File: src/rtl/pc_unit_pkg.sv
// Shared definitions for the program-counter unit: trap cause codes,
// sequencer states and the default trap vector.
package pc_unit_pkg;

    typedef enum logic [1:0] {
        CAUSE_NONE     = 2'd0,
        CAUSE_EXT      = 2'd1,
        CAUSE_MISALIGN = 2'd2
    } cause_e;

    typedef enum logic {
        ST_RUN  = 1'b0,
        ST_TRAP = 1'b1
    } state_e;

    localparam logic [31:0] DEF_EXC_VEC = 32'h0000_00FC;

endpackage

File: src/rtl/pc_src_mux.sv
// N-way PC source selector. Index 0 is the internal EPC and indices
// 1..NSRC-1 are unpacked from the flat source bus. Any select at or above
// NSRC falls back to the last source, matching the old default arm.
module pc_src_mux #(
    parameter int WIDTH = 32,
    parameter int NSRC  = 5,
    parameter int SEL_W = $clog2(NSRC)
) (
    input  logic [WIDTH-1:0]            epc_i,
    input  logic [(NSRC-1)*WIDTH-1:0]   src_flat_i,
    input  logic [SEL_W-1:0]            sel_i,
    output logic [WIDTH-1:0]            pc_next_o
);

    logic [WIDTH-1:0] src_arr [NSRC];
    logic [SEL_W-1:0] sel_clamped;

    assign src_arr[0] = epc_i;

    genvar gi;
    generate
        for (gi = 1; gi < NSRC; gi++) begin : g_unpack
            assign src_arr[gi] = src_flat_i[gi*WIDTH-1 -: WIDTH];
        end
    endgenerate

    // Compare in integer width so NSRC = 2**SEL_W does not wrap to zero.
    assign sel_clamped = (int'(sel_i) >= NSRC) ? SEL_W'(NSRC - 1) : sel_i;
    assign pc_next_o   = src_arr[sel_clamped];

endmodule

File: src/rtl/pc_unit.sv
// Program-counter unit: PC source selection, PC and EPC registers and a
// two-state trap sequencer (RUN/TRAP) with cause capture.
// Optional feature: define PC_ALIGN_CHECK_EN to trap (cause 2) on any
// load whose target address is not word aligned.
module pc_unit
    import pc_unit_pkg::*;
#(
    parameter int          WIDTH    = 32,
    parameter int          NSRC     = 5,
    parameter int          SEL_W    = $clog2(NSRC),
    parameter logic [WIDTH-1:0] RESET_PC = '0,
    parameter logic [31:0] EXC_VEC  = DEF_EXC_VEC
) (
    input  logic                        clk,
    input  logic                        reset_n,
    input  logic [(NSRC-1)*WIDTH-1:0]   src_flat,
    input  logic [SEL_W-1:0]            pc_sel,
    input  logic                        pc_write,
    input  logic                        pc_write_cond,
    input  logic                        cond,
    input  logic                        exc_req,
    output logic [WIDTH-1:0]            pc,
    output logic [WIDTH-1:0]            epc,
    output logic [WIDTH-1:0]            pc_next,
    output logic [1:0]                  cause,
    output logic                        exc_ack,
    output logic                        sel_err
);

    localparam logic [WIDTH-1:0] EXC_PC = WIDTH'(EXC_VEC);

    state_e           state_q, state_d;
    logic [WIDTH-1:0] pc_q, pc_d;
    logic [WIDTH-1:0] epc_q, epc_d;
    cause_e           cause_q, cause_d;
    logic             sel_err_q, sel_err_d;

    logic load;
    logic sel_oor;
    logic misalign;

    pc_src_mux #(
        .WIDTH (WIDTH),
        .NSRC  (NSRC),
        .SEL_W (SEL_W)
    ) u_src_mux (
        .epc_i      (epc_q),
        .src_flat_i (src_flat),
        .sel_i      (pc_sel),
        .pc_next_o  (pc_next)
    );

    assign load    = pc_write | (pc_write_cond & cond);
    assign sel_oor = (int'(pc_sel) >= NSRC);

`ifdef PC_ALIGN_CHECK_EN
    assign misalign = (pc_next[1:0] != 2'b00);
`else
    assign misalign = 1'b0;
`endif

    // Next-state logic: trap entry has priority over any load in RUN;
    // TRAP always lasts a single cycle and ignores all requests.
    always_comb begin
        state_d   = state_q;
        pc_d      = pc_q;
        epc_d     = epc_q;
        cause_d   = cause_q;
        sel_err_d = 1'b0;
        case (state_q)
            ST_RUN: begin
                if (exc_req) begin
                    epc_d   = pc_q;
                    pc_d    = EXC_PC;
                    cause_d = CAUSE_EXT;
                    state_d = ST_TRAP;
                end else if (load && misalign) begin
                    epc_d   = pc_q;
                    pc_d    = EXC_PC;
                    cause_d = CAUSE_MISALIGN;
                    state_d = ST_TRAP;
                end else if (load) begin
                    pc_d      = pc_next;
                    sel_err_d = sel_oor;
                end
            end
            ST_TRAP: begin
                state_d = ST_RUN;
            end
            default: begin
                state_d = ST_RUN;
            end
        endcase
    end

    // State and datapath registers with asynchronous active-low reset.
    always_ff @(posedge clk or negedge reset_n) begin
        if (!reset_n) begin
            state_q   <= ST_RUN;
            pc_q      <= RESET_PC;
            epc_q     <= '0;
            cause_q   <= CAUSE_NONE;
            sel_err_q <= 1'b0;
        end else begin
            state_q   <= state_d;
            pc_q      <= pc_d;
            epc_q     <= epc_d;
            cause_q   <= cause_d;
            sel_err_q <= sel_err_d;
        end
    end

    assign pc      = pc_q;
    assign epc     = epc_q;
    assign cause   = cause_q;
    assign exc_ack = (state_q == ST_TRAP);
    assign sel_err = sel_err_q;

endmodule

File: config.mk
export PLATFORM = ihp-sg13g2
export DESIGN_NAME = pc_unit
export DESIGN_NICKNAME = d
export VERILOG_FILES = /design/src/rtl/pc_unit_pkg.sv /design/src/rtl/pc_src_mux.sv /design/src/rtl/pc_unit.sv
export SDC_FILE = /design/constraint.sdc
export NUM_CORES = 1
export LEC_CHECK = 0
export BUFFER_PORTS_ARGS = -buffer_cell sg13g2_buf_2
export CAP_MARGIN = 0
export CORE_MARGIN = 24
export CORE_UTILIZATION = 48
export CTS_BUF_LIST = sg13g2_buf_16
export DETAILED_ROUTE_END_ITERATION = 12
export GPL_TIMING_DRIVEN = 0
export PLACE_DENSITY = 0.82
export SYNTH_ARGS = -nofsm -noshare
export SYNTH_HDL_FRONTEND = slang
export SYNTH_HIERARCHICAL = 1
export SYNTH_SLANG_ARGS = --single-unit
File: constraint.sdc
create_clock -name clk -period 1.4 [get_ports clk]
set_clock_uncertainty 0.05 [all_clocks]
set_input_delay 0.14 -clock clk [delete_from_list [all_inputs] [get_ports clk]]
set_output_delay 0.14 -clock clk [all_outputs]
set_load 0.01 [all_outputs]
File: ihp-sg13g2_excerpts/config.mk
# Excerpt of ihp-sg13g2/config.mk
# The design's config.mk overrides what is set with ?=.
export DONT_USE_CELLS += \
sg13g2_lgcp_1 \
sg13g2_sighold \
sg13g2_slgcp_1 \
sg13g2_dfrbp_2
export MIN_ROUTING_LAYER    ?= Metal2
export MAX_ROUTING_LAYER    ?= Metal5
File: ihp-sg13g2_excerpts/tech.lef
# Excerpt of ihp-sg13g2/lef/sg13g2_tech.lef
LAYER Metal1
  TYPE ROUTING ;
  DIRECTION HORIZONTAL ;
  PITCH 0.42 ;
  WIDTH 0.16 ;
END Metal1
LAYER Metal2
  TYPE ROUTING ;
  DIRECTION VERTICAL ;
  PITCH 0.48 ;
  WIDTH 0.20 ;
END Metal2
LAYER Metal3
  TYPE ROUTING ;
  DIRECTION HORIZONTAL ;
  PITCH 0.42 ;
  WIDTH 0.20 ;
END Metal3
LAYER Metal4
  TYPE ROUTING ;
  DIRECTION VERTICAL ;
  PITCH 0.48 ;
  WIDTH 0.20 ;
END Metal4
LAYER Metal5
  TYPE ROUTING ;
  DIRECTION HORIZONTAL ;
  PITCH 0.42 ;
  WIDTH 0.20 ;
END Metal5
# Excerpt of ihp-sg13g2/lef/sg13g2_stdcell.lef
SITE CoreSite
  CLASS CORE ;
  SIZE 0.48 BY 3.78 ;
END CoreSite
File: ihp-sg13g2_excerpts/setRC.tcl
# Excerpt of ihp-sg13g2/setRC.tcl
# kohm/um and pF/um, for estimates until the routed wires are extracted.
set_layer_rc -layer Metal2 -resistance 2.53519E-03 -capacitance 1.69121E-04
set_layer_rc -layer Metal3 -resistance 1.54329E-03 -capacitance 1.82832E-04
set_layer_rc -layer Metal4 -resistance 6.31424E-04 -capacitance 1.66454E-04
set_layer_rc -layer Metal5 -resistance 6.84051E-04 -capacitance 8.57431E-05
set_wire_rc -signal -resistance 2.07259E-03 -capacitance 1.73072E-04
set_wire_rc -clock -resistance 2.48603E-03 -capacitance 1.44812E-04
File: ihp-sg13g2_excerpts/cells.lib
/* Parts of the Liberty data used for synthesis and timing (excerpt, values as in the source). It
   holds, for a selection of cell families, the type with the most total area after synthesis (run
   1). Some cells of the worst setup path after layout (run 1) are included. Delay tables are given
   for some arcs of that path, cut to the rows and columns near its slews and loads. Where several
   tables fit an arc's edges, the slowest sets its delay; tables that set no delay on this path are
   left out. Further tables are examples, with their first few index points only. Other cells,
   attributes and tables are omitted. */
/* ihp-sg13g2/lib/sg13g2_stdcell_typ_1p20V_25C.lib */
library (sg13g2_stdcell_typ_1p20V_25C) {
  delay_model : table_lookup;
  capacitive_load_unit (1,pf);
  leakage_power_unit : "1pW";
  time_unit : "1ns";
  voltage_unit : "1V";
  nom_temperature : 25;
  nom_voltage : 1.2;
  operating_conditions (sg13g2_stdcell_typ_1p20V_25C) {
    process : 1;
    temperature : 25;
    voltage : 1.2;
  }
  power_lut_template (POWER_7x7ds1) {
    variable_1 : input_transition_time;
    variable_2 : total_output_net_capacitance;
  }
  lu_table_template (TIMING_DELAY_7x7ds1) {
    variable_1 : input_net_transition;
    variable_2 : total_output_net_capacitance;
  }
  power_lut_template (passive_POWER_7x1ds1) {
    variable_1 : input_transition_time;
  }
  cell (sg13g2_a221oi_1) {
    area : 14.5152;
    pin (Y) {
      direction : "output";
      function : "!((A1*A2)+(B1*B2)+C1)";
      timing () {
        related_pin : "A1";
        timing_sense : negative_unate;
        timing_type : combinational;
        when : "(A2 * B1 * !B2 * !C1)";
        cell_rise (TIMING_DELAY_7x7ds1) {
          index_1 ("0.0186, 0.0966, 0.174");
          index_2 ("0.001, 0.0234, 0.039");
          values ( \
            "0.10679, 0.30735, 0.444921", \
            "0.135137, 0.3378, 0.475713", \
            "0.154811, 0.360753, 0.498959" \
          );
        }
      }
    }
    pin (A1) {
      direction : "input";
      capacitance : 0.00296655;
    }
    pin (A2) {
      direction : "input";
      capacitance : 0.00300247;
    }
    pin (B1) {
      direction : "input";
      capacitance : 0.00292453;
    }
    pin (B2) {
      direction : "input";
      capacitance : 0.00302059;
    }
    pin (C1) {
      direction : "input";
      capacitance : 0.0028559;
    }
  }
  cell (sg13g2_buf_16) {
    area : 45.36;
    pin (X) {
      direction : "output";
      function : "A";
      timing () {
        related_pin : "A";
        timing_sense : positive_unate;
        timing_type : combinational;
        cell_rise (TIMING_DELAY_7x7ds1) {
          index_1 ("0.0186, 0.0966");
          index_2 ("0.001, 0.3744, 0.624");
          values ( \
            "0.0559696, 0.129942, 0.174003", \
            "0.09361, 0.168776, 0.212744" \
          );
        }
      }
    }
    pin (A) {
      direction : "input";
      capacitance : 0.0170499;
    }
  }
  cell (sg13g2_buf_2) {
    area : 9.072;
    pin (X) {
      direction : "output";
      function : "A";
      timing () {
        related_pin : "A";
        timing_sense : positive_unate;
        timing_type : combinational;
        cell_rise (TIMING_DELAY_7x7ds1) {
          index_1 ("0.0186, 0.0966, 0.174, 0.3294, 0.6408");
          index_2 ("0.001, 0.0468, 0.078");
          values ( \
            "0.0560683, 0.126202, 0.169967", \
            "0.0935084, 0.164723, 0.20844", \
            "0.117733, 0.190429, 0.234213", \
            "0.152792, 0.229717, 0.272788", \
            "0.200937, 0.287749, 0.330368" \
          );
        }
      }
    }
    pin (A) {
      direction : "input";
      capacitance : 0.00261926;
    }
  }
  cell (sg13g2_buf_8) {
    area : 23.5872;
    pin (X) {
      direction : "output";
      function : "A";
      timing () {
        related_pin : "A";
        timing_sense : positive_unate;
        timing_type : combinational;
        cell_rise (TIMING_DELAY_7x7ds1) {
          index_1 ("0.0186, 0.0966");
          index_2 ("0.001, 0.1872");
          values ( \
            "0.0558704, 0.128711", \
            "0.0936785, 0.167695" \
          );
        }
      }
    }
    pin (A) {
      direction : "input";
      capacitance : 0.00856578;
    }
  }
  cell (sg13g2_dfrbpq_1) {
    area : 48.9888;
    cell_leakage_power : 510.516;
    pin (Q) {
      direction : "output";
      function : "IQ";
    }
    pin (CLK) {
      direction : "input";
      capacitance : 0.00276968;
      internal_power () {
        rise_power (passive_POWER_7x1ds1) {
          index_1 ("0.0186, 0.0966, 0.174");
          values ( \
            "0.0110468, 0.0106605, 0.0106869" \
          );
        }
      }
    }
    pin (D) {
      direction : "input";
      capacitance : 0.00141962;
    }
    pin (RESET_B) {
      direction : "input";
      capacitance : 0.00508666;
    }
    ff (IQ,IQN) {
      clear : "RESET_B'";
      clocked_on : "CLK";
      next_state : "D";
    }
  }
  cell (sg13g2_inv_1) {
    area : 5.4432;
    cell_leakage_power : 63.0032;
    pin (Y) {
      direction : "output";
      function : "!(A)";
    }
    pin (A) {
      direction : "input";
      capacitance : 0.00286745;
    }
  }
  cell (sg13g2_mux2_1) {
    area : 18.144;
    cell_leakage_power : 246.339;
    pin (X) {
      direction : "output";
      function : "(!S*A0)+(S*A1)";
      timing () {
        related_pin : "S";
        timing_sense : negative_unate;
        timing_type : combinational;
        when : "(A0 * !A1)";
        cell_fall (TIMING_DELAY_7x7ds1) {
          index_1 ("0.0966, 0.174, 0.3294");
          index_2 ("0.001, 0.0234, 0.039");
          values ( \
            "0.171992, 0.237997, 0.274246", \
            "0.193266, 0.259153, 0.295551", \
            "0.223782, 0.289763, 0.326061" \
          );
        }
      }
      internal_power () {
        related_pin : "S";
        rise_power (POWER_7x7ds1) {
          index_1 ("0.0186, 0.0966, 0.174");
          index_2 ("0.001, 0.0234, 0.039");
          values ( \
            "0.00907677, 0.00945737, 0.00948487", \
            "0.00898543, 0.00934673, 0.00940513", \
            "0.00895423, 0.00924473, 0.00930633" \
          );
        }
      }
    }
    pin (A0) {
      direction : "input";
      capacitance : 0.00278055;
    }
    pin (A1) {
      direction : "input";
      capacitance : 0.00288461;
    }
    pin (S) {
      direction : "input";
      capacitance : 0.00505031;
    }
  }
  cell (sg13g2_nor2b_2) {
    area : 12.7008;
    pin (Y) {
      direction : "output";
      function : "!(A+!B_N)";
      timing () {
        related_pin : "B_N";
        timing_sense : positive_unate;
        timing_type : combinational;
        cell_rise (TIMING_DELAY_7x7ds1) {
          index_1 ("0.0186, 0.0966, 0.174");
          index_2 ("0.001, 0.0468, 0.078");
          values ( \
            "0.0785573, 0.213982, 0.30378", \
            "0.116584, 0.252127, 0.34221", \
            "0.14183, 0.278166, 0.368214" \
          );
        }
      }
    }
    pin (A) {
      direction : "input";
      capacitance : 0.00567165;
    }
    pin (B_N) {
      direction : "input";
      capacitance : 0.00268047;
    }
  }
  cell (sg13g2_o21ai_1) {
    area : 9.072;
    cell_leakage_power : 126.64;
    pin (Y) {
      direction : "output";
      function : "!((A1+A2)*B1)";
    }
    pin (A1) {
      direction : "input";
      capacitance : 0.00337155;
    }
    pin (A2) {
      direction : "input";
      capacitance : 0.0033406;
    }
    pin (B1) {
      direction : "input";
      capacitance : 0.00320963;
    }
  }
}
# --- Cells and area after synthesis (run 1), for the excerpt's cell types ---
synth_cell_usage:
  columns: ["lib_cell", "n", "area_um2"]
  rows:
  - ["dfrbpq_1", 67, 3282.2]
  - ["mux2_1", 60, 1088.6]
  - ["o21ai_1", 63, 571.5]
  - ["inv_1", 94, 511.7]
  - ["a221oi_1", 32, 464.5]
  - ["buf_8", 7, 165.1]
  - ["buf_16", 2, 90.7]
  - ["buf_2", 4, 36.3]
  - ["types not in the excerpt (15)", 135, 1240.8]
  - ["all cells", 464, 7451.5]

# --- Slew, load and delay along the final worst setup path (run 1) ---
# Extracted parasitics: loads include the wires, and delays are computed at the effective capacitance, not at the whole load.
layout_launch:
  kind: "input -> output"
  port_arrival_ns: 0.1400
layout_arcs:
  columns: ["lib_cell", "arc", "edges", "wire_delay_in_ns", "input_slew_ns", "fanout", "load_cap_pF", "arc_delay_ns"]
  rows:
  - ["buf_8", "A->X", "rise->rise", 0.0004, 0.0007, 4, 0.0348, 0.0602]
  - ["buf_16", "A->X", "rise->rise", 0.0005, 0.0289, 6, 0.0295, 0.0665]
  - ["nor2b_2", "B_N->Y", "rise->rise", 0.0006, 0.0216, 1, 0.0098, 0.1061]
  - ["buf_8", "A->X", "rise->rise", 0.0001, 0.0609, 5, 0.0487, 0.0950]
  - ["buf_2", "A->X", "rise->rise", 0.0004, 0.0377, 5, 0.0434, 0.1298]
  - ["mux2_1", "S->X", "rise->fall", 0.0007, 0.0972, 1, 0.0044, 0.1821]
  - ["a221oi_1", "A1->Y", "fall->rise", 0.0000, 0.0382, 2, 0.0126, 0.2178]
  - ["buf_2", "A->X", "rise->rise", 0.0001, 0.2183, 1, 0.0154, 0.1508]
layout_capture:
  t_arrival_ns: 1.1513
  required_ns: 1.2100
  setup_slack_ns: 0.0587

==> metrics, run 1 <==
core area=0.0150 mm²; Starting DRT DRC Count=267; CP cell instances=buf_8, buf_16, nor2b_2, buf_8, buf_2, mux2_1, a221oi_1, buf_2; Tap Cells=0; Crit Path Class=input pin to output pin; vias after detailed routing=4,601; Diodes inserted=0; P&R area growth vs syn=47.4%; Worst Path Arrival=1.15 ns; FF+latch count, synth=67; Tightest Pin Transition=0.269 ns; GPL Wtd Cong=0.601; R2R setup slack=0.18 ns; FF-to-FF path depth=6; WHS=0.0343 ns; largest net degree at the start of global routing=17; syn_nets=601; die area=0.0298 mm²; reg2reg start=exc_ack; outcome=finished, violations left; Vias/cell=5.87; failing checks=fanout limit; CTS root buf=buf_16; Lkg Pwr=351 nW; Metal3 WL=11.7 mm; chip height=173 µm; RSZ-0062 raised after global routing=no; peak supply drop=17.2 mV; first-pass GRT wire length=36.5 mm; vias in the first global route=4,681; CTS tree=built; share of cells above drive strength 1=36.5%; relative slew slack=89.3%; max-slew violations=0; hold crit path type=input pin to flop; GRT Total Usage=11.5%; Overflow after GRT=0; Crit. End Element=output pin; crit path launch=pc_sel[0]; initial antenna violation count=0; most frequent cells in the layout=245 x buf_2, 107 x inv_1, 67 x dfrbpq_1; wire length per cell=32.9 µm; nets=910; PwrDens=617 mW/mm²; Starting Density=49.6%; Tcrit/Tclk final=95.8%; RR Endpoint=pc[28]; Hold Crit Endpoint=sel_err; drt first pass iters=4; worst skew pair latency=0.21 ns; Clock Path Buffers=2; Yosys warnings=4; critical path's largest stage delay=0.22 ns; H-tree Lvls=4; Crit Path Max Fanout=6; hold path depth=2; post-synth cell types=23; Syn Area/Cell=16.1 µm²; wl on Metal2=12.8 mm; startpoint types=input pin; Fmax=746 MHz; endpoints failing hold=0; Crit path max-delay family=buffers and inverters; WL final=25.8 mm; antenna-violating nets left=0; crit path buf inv count=5; Port Buffers=235; Required @ worst endpoint=1.21 ns; Synth Instances=464; Final Util=73.0%; beginning of the worst hold path=exc_req; post-synthesis sequential area ratio=44.0%; Synth Cell Area=0.00745 mm²; Routed Metal4 length=1.35 mm; Max-Cap Viols=0; Detailed Place HPWL=21.7 mm; chip width=173 µm; cell row count=32; final setup violation count=0; max-fanout violation count=1; clock sinks=67; fin crit period=1.34 ns; most common cell after layout, fill and taps aside=buf_2; CTS Buf Count=17; DR DRC count=0; total power=6.77 mW; Worst-path clk slew=0.02 ns; slowest CP cell=a221oi_1; IO Count=237
## routing by layer
metal / global-route usage, % / vias to the layer above / share of wire (%)
Metal2: 27.9 / 2193 / 49
Metal1: - / 2239 / -
Metal5: 0 / - / 0
Metal4: 0.812 / 0 / 5.2
Metal3: 18.4 / 169 / 45
## what timing repair did
action / in CTS / in global routing
gates resized for setup: 20 / 8
endpoints found under the hold margin: 0 / 0
hold buffers: 0 / 0
setup buffers: 17 / 0
pin swaps: 16 / 2
endpoints found under the setup margin: 56 / 28
cloned: 0 / 0
## flip-flops by register name (all words and copies together), names as in the netlist
name	cells
epc	32
exc_ack	1
sel_err	1
cause	1
pc	32
## through the flow
| step | setup WS, ns | cell area [µm²] | cells | TNS (ns) |
|---|---|---|---|---|
| 4_1_cts | 0.0202 | 11000 | 786 | 0 |
| 6_report | 0.0587 | 11000 | 784 | 0 |
| 3_3_place_gp | 0.0351 | 9580 | 699 | 0 |
| 2_1_floorplan | 0.160 | 7450 | 464 | 0 |
| 3_5_place_dp | -0.810 | 9880 | 740 | -33.97 |
| 5_1_grt | 0.00892 | 11000 | 784 | 0 |
## cell type report
cell class / count / area (µm²)
inverters: 95 / 519
clock buffers: 17 / 771
tie cells: 1 / 7.26
repair buffers: 291 / 2700
plain buffers: 33 / 455
fillers: 681 / 4060
clock inverters: 13 / 70.8
flip-flops and latches: 67 / 3280
multi-input cells: 267 / 3180
## synthesized netlist by cell type (all sizes together)
cell / number / area share, %
and2: 1 / 0.12
mux2: 60 / 15
or2: 1 / 0.12
o21ai: 63 / 7.7
nand2b: 36 / 4.4
nand3: 26 / 3.2
a221oi: 32 / 6.2
nor4: 1 / 0.15
a22oi: 6 / 0.87
buf: 34 / 6.4
a21oi: 2 / 0.39
dfrbpq: 67 / 44
nor2: 3 / 0.34
inv: 95 / 7.0
a21o: 2 / 0.34
nor2b: 34 / 4.1
tielo: 1 / 0.097
## power by group
part,switching [mW],internal [mW],total [mW]
Combinational,0.604,0.652,1.26
Clock,0.721,1.78,2.50
Sequential,0.127,2.89,3.02
Total,1.45,5.32,6.77
## worst max path at each step
stage / endpoint / slack [ns] / depth (start not counted)
5_1_grt: pc_next[2] / 0.009 / 9
3_5_place_dp: pc[21] / -0.81 / 12
4_1_cts: pc_next[2] / 0.02 / 10
2_1_floorplan: pc[11] / 0.16 / 8
3_3_place_gp: pc[13] / 0.04 / 9
6_report: pc_next[9] / 0.06 / 8
## logic make-up (layout without fill, tap and decap cells)
group | after synthesis | in the layout | share of synthesized area [%]
AOI/OAI and AO/OA | 105 | 105 | 15.5
buffers and inverters | 129 | 449 | 13.3
DFF | 67 | 67 | 44.0
muxes | 60 | 60 | 14.6
other | 1 | 1 | 0.0974
and+or+nand+nor | 102 | 102 | 12.4
Note: power is estimated with default switching activity, not from simulation.
==> run 2, diff against run 1 <==
--- a/config.mk
+++ b/config.mk
@@ -5,14 +5,15 @@
 export SDC_FILE = /design/constraint.sdc
 export NUM_CORES = 1
 export LEC_CHECK = 0
+export ABC_CLOCK_PERIOD_IN_PS = 1200
 export BUFFER_PORTS_ARGS = -buffer_cell sg13g2_buf_2
 export CAP_MARGIN = 0
 export CORE_MARGIN = 24
-export CORE_UTILIZATION = 48
+export CORE_UTILIZATION = 43
 export CTS_BUF_LIST = sg13g2_buf_16
 export DETAILED_ROUTE_END_ITERATION = 12
 export GPL_TIMING_DRIVEN = 0
-export PLACE_DENSITY = 0.82
+export PLACE_DENSITY = 0.77
 export SYNTH_ARGS = -nofsm -noshare
 export SYNTH_HDL_FRONTEND = slang
 export SYNTH_HIERARCHICAL = 1
==> constraint.sdc (replaced) <==
create_clock -name clk -period 1.2 [get_ports clk]
set_clock_uncertainty 0.05 [all_clocks]
set_input_delay 0.12 -clock clk [delete_from_list [all_inputs] [get_ports clk]]
set_output_delay 0.12 -clock clk [all_outputs]
set_load 0.01 [all_outputs]
==> metrics, run 2 (synthesized netlist as in run 1, its figures left out) <==
share of cells above drive strength 1=37.3% (+0.85 points); max-slew violations=0 (unchanged); largest net degree at the start of global routing=17 (unchanged); Tcrit/Tclk final=107%; Lkg Pwr=446 nW (+27%); PwrDens=699 mW/mm² (+13%); max-fanout violation count=1 (unchanged); Layout Cells excl Fill=817 (+4.2%); Levels on crit path=10 (+2); fill count=818 (+20%); core area=0.0169 mm² (+12%); DR DRC count=0 (unchanged); nets=943 (+3.6%); CP endpoint=pc_next[30]; crit path buf inv count=7 (+2); RR Endpoint=pc[29]; GRT Total Usage=11.1% (-0.42 points); pre-CTS WS=-0.949 ns (-0.139 ns); reg2reg start=exc_ack; WHS=0.0212 ns (-0.0131 ns); Tap Cells=0 (unchanged); die area=0.0323 mm² (+8.3%); WL final=27.5 mm (+6.5%); Most common cell on crit path=buf_16; CTS tree=built; initial antenna violation count=0 (unchanged); RSZ-0062 raised after global routing=yes; Inst Count DP=740 (unchanged); endpoints failing hold=0 (unchanged); hold buffers post-CTS=0 (unchanged); Starting DRT DRC Count=307 (+15%); clock sinks=67 (unchanged); outcome=finished, violations left; first-pass GRT wire length=38.4 mm (+5.3%); IO Count=237 (unchanged); Clock Path Buffers=2 (unchanged); worst skew pair latency=0.21 ns (about the same); Vias/cell=5.99 (+2.0%); vias in the first global route=4,802 (+2.6%); hold crit path type=input pin to flop; cell row count=34 (+6.3%); Required @ worst endpoint=1.03 ns (-0.18 ns); startpoint types=input pin; Overflow after GRT=0 (unchanged); Tightest Pin Transition=0.293 ns (+0.0240 ns); most frequent cells in the layout=253 x buf_2, 105 x inv_1, 78 x buf_1; critical path's largest stage delay=0.20 ns (-0.02 ns); Crit Path Class=input pin to output pin; Crit path max-delay family=buffers and inverters; Worst-path clk slew=0.02 ns (about the same); CTS Buf Count=17 (unchanged); FF-to-FF path depth=4 (-2); crit path launch=pc_sel[2]; H-tree Lvls=4 (unchanged); peak supply drop=13.1 mV (-24%); Diodes inserted=0 (unchanged); final setup violation count=29 (+29); chip height=180 µm (+4.1%); most common cell after layout, fill and taps aside=buf_2; chip width=180 µm (+4.1%); failing checks=fanout limit, setup timing; drt first pass iters=8 (+4); Starting Density=44.1% (-5.5 points); relative slew slack=88.3% (-0.96 points); antenna-violating nets left=0 (unchanged); Worst Path Arrival=1.12 ns (-0.03 ns); Final TNS setup=-1.21 ns (-1.21 ns); Detailed Place HPWL=22.1 mm (+1.9%); Max-Cap Viols=0 (unchanged); Crit Path Max Fanout=7 (+1); wire length per cell=33.7 µm (+2.2%); CTS root buf=buf_16; vias after detailed routing=4,891 (+6.3%); PnR worst setup slack=-0.0877 ns (-0.146 ns); fin crit period=1.29 ns; Crit. End Element=output pin; P&R area growth vs syn=53.7%; Port Buffers=235 (unchanged); slowest CP cell=a221oi_1; Final Util=67.7% (-5.3 points); GPL Wtd Cong=0.595 (-1.1%); Fmax=777 MHz; CP cell instances=buf_16, buf_16, nor2b_2, buf_8, buf_16, buf_16, buf_1, mux2_1, a221oi_1, buf_2; R2R setup slack=0.08 ns (-0.10 ns)
run 2: changes by cell type in the layout (fill, tap and decap cells not counted):
cell / change
buf_1: +17
inv_2: +2
buf_4: +1
buf_8: +3
nor2b_2: +1
nor2b_1: -1
inv_1: -2
buf_16: +4
buf_2: +8
run 2: what timing repair did:
action | CTS | global route
setup endpoints to repair | 63 | 68
pin swaps | 30 | 23
gates cloned | 0 | 0
setup buffers | 38 | 19
gates resized for setup | 38 | 21
run 2: through the flow:
step           total power, mW  area, µm²
3_5_place_dp              4.96       9880
3_3_place_gp              4.87       9590
2_1_floorplan             4.21       7460
4_1_cts                   7.98      11300
6_report                  8.00      11500
5_1_grt                   8.27      11500
run 2: cell type report:
class | count | area [µm²] | share of cell area [%]
sequential | 67 | 3280 | 28.7
multi-input combinational | 267 | 3180 | 27.8
timing repair buffer | 324 | 3130 | 27.3
clock buffer | 17 | 771 | 6.73
inverter | 95 | 523 | 4.56
buffer | 33 | 488 | 4.26
clock inverter | 13 | 70.8 | 0.618
tie | 1 | 7.26 | 0.0634
run 2: report_power, final:
part	switching, mW	internal [mW]
clock network	0.847	2.07
registers	0.152	3.37
logic	0.732	0.826
total	1.73	6.27
run 2: worst min path at each step:
stage                   end  cells after the start  slack [ns]     from
detailed placement  sel_err                      2        0.23  exc_req
CTS                 sel_err                      2       0.004  exc_req
global placement    sel_err                      2        0.22  exc_req
finish              sel_err                      2        0.02  exc_req
global route        sel_err                      2       0.004  exc_req
floorplan           sel_err                      1        0.13  exc_req
run 2: routing by layer:
metal / vias up / global-route usage [%] / wire [µm]
Metal2: 2281 / 28.2 / 13700
Metal4: 4 / 0.497 / 1770
Metal5: - / 0 / 34
Metal1: 2307 / - / -
Metal3: 299 / 17.0 / 12000
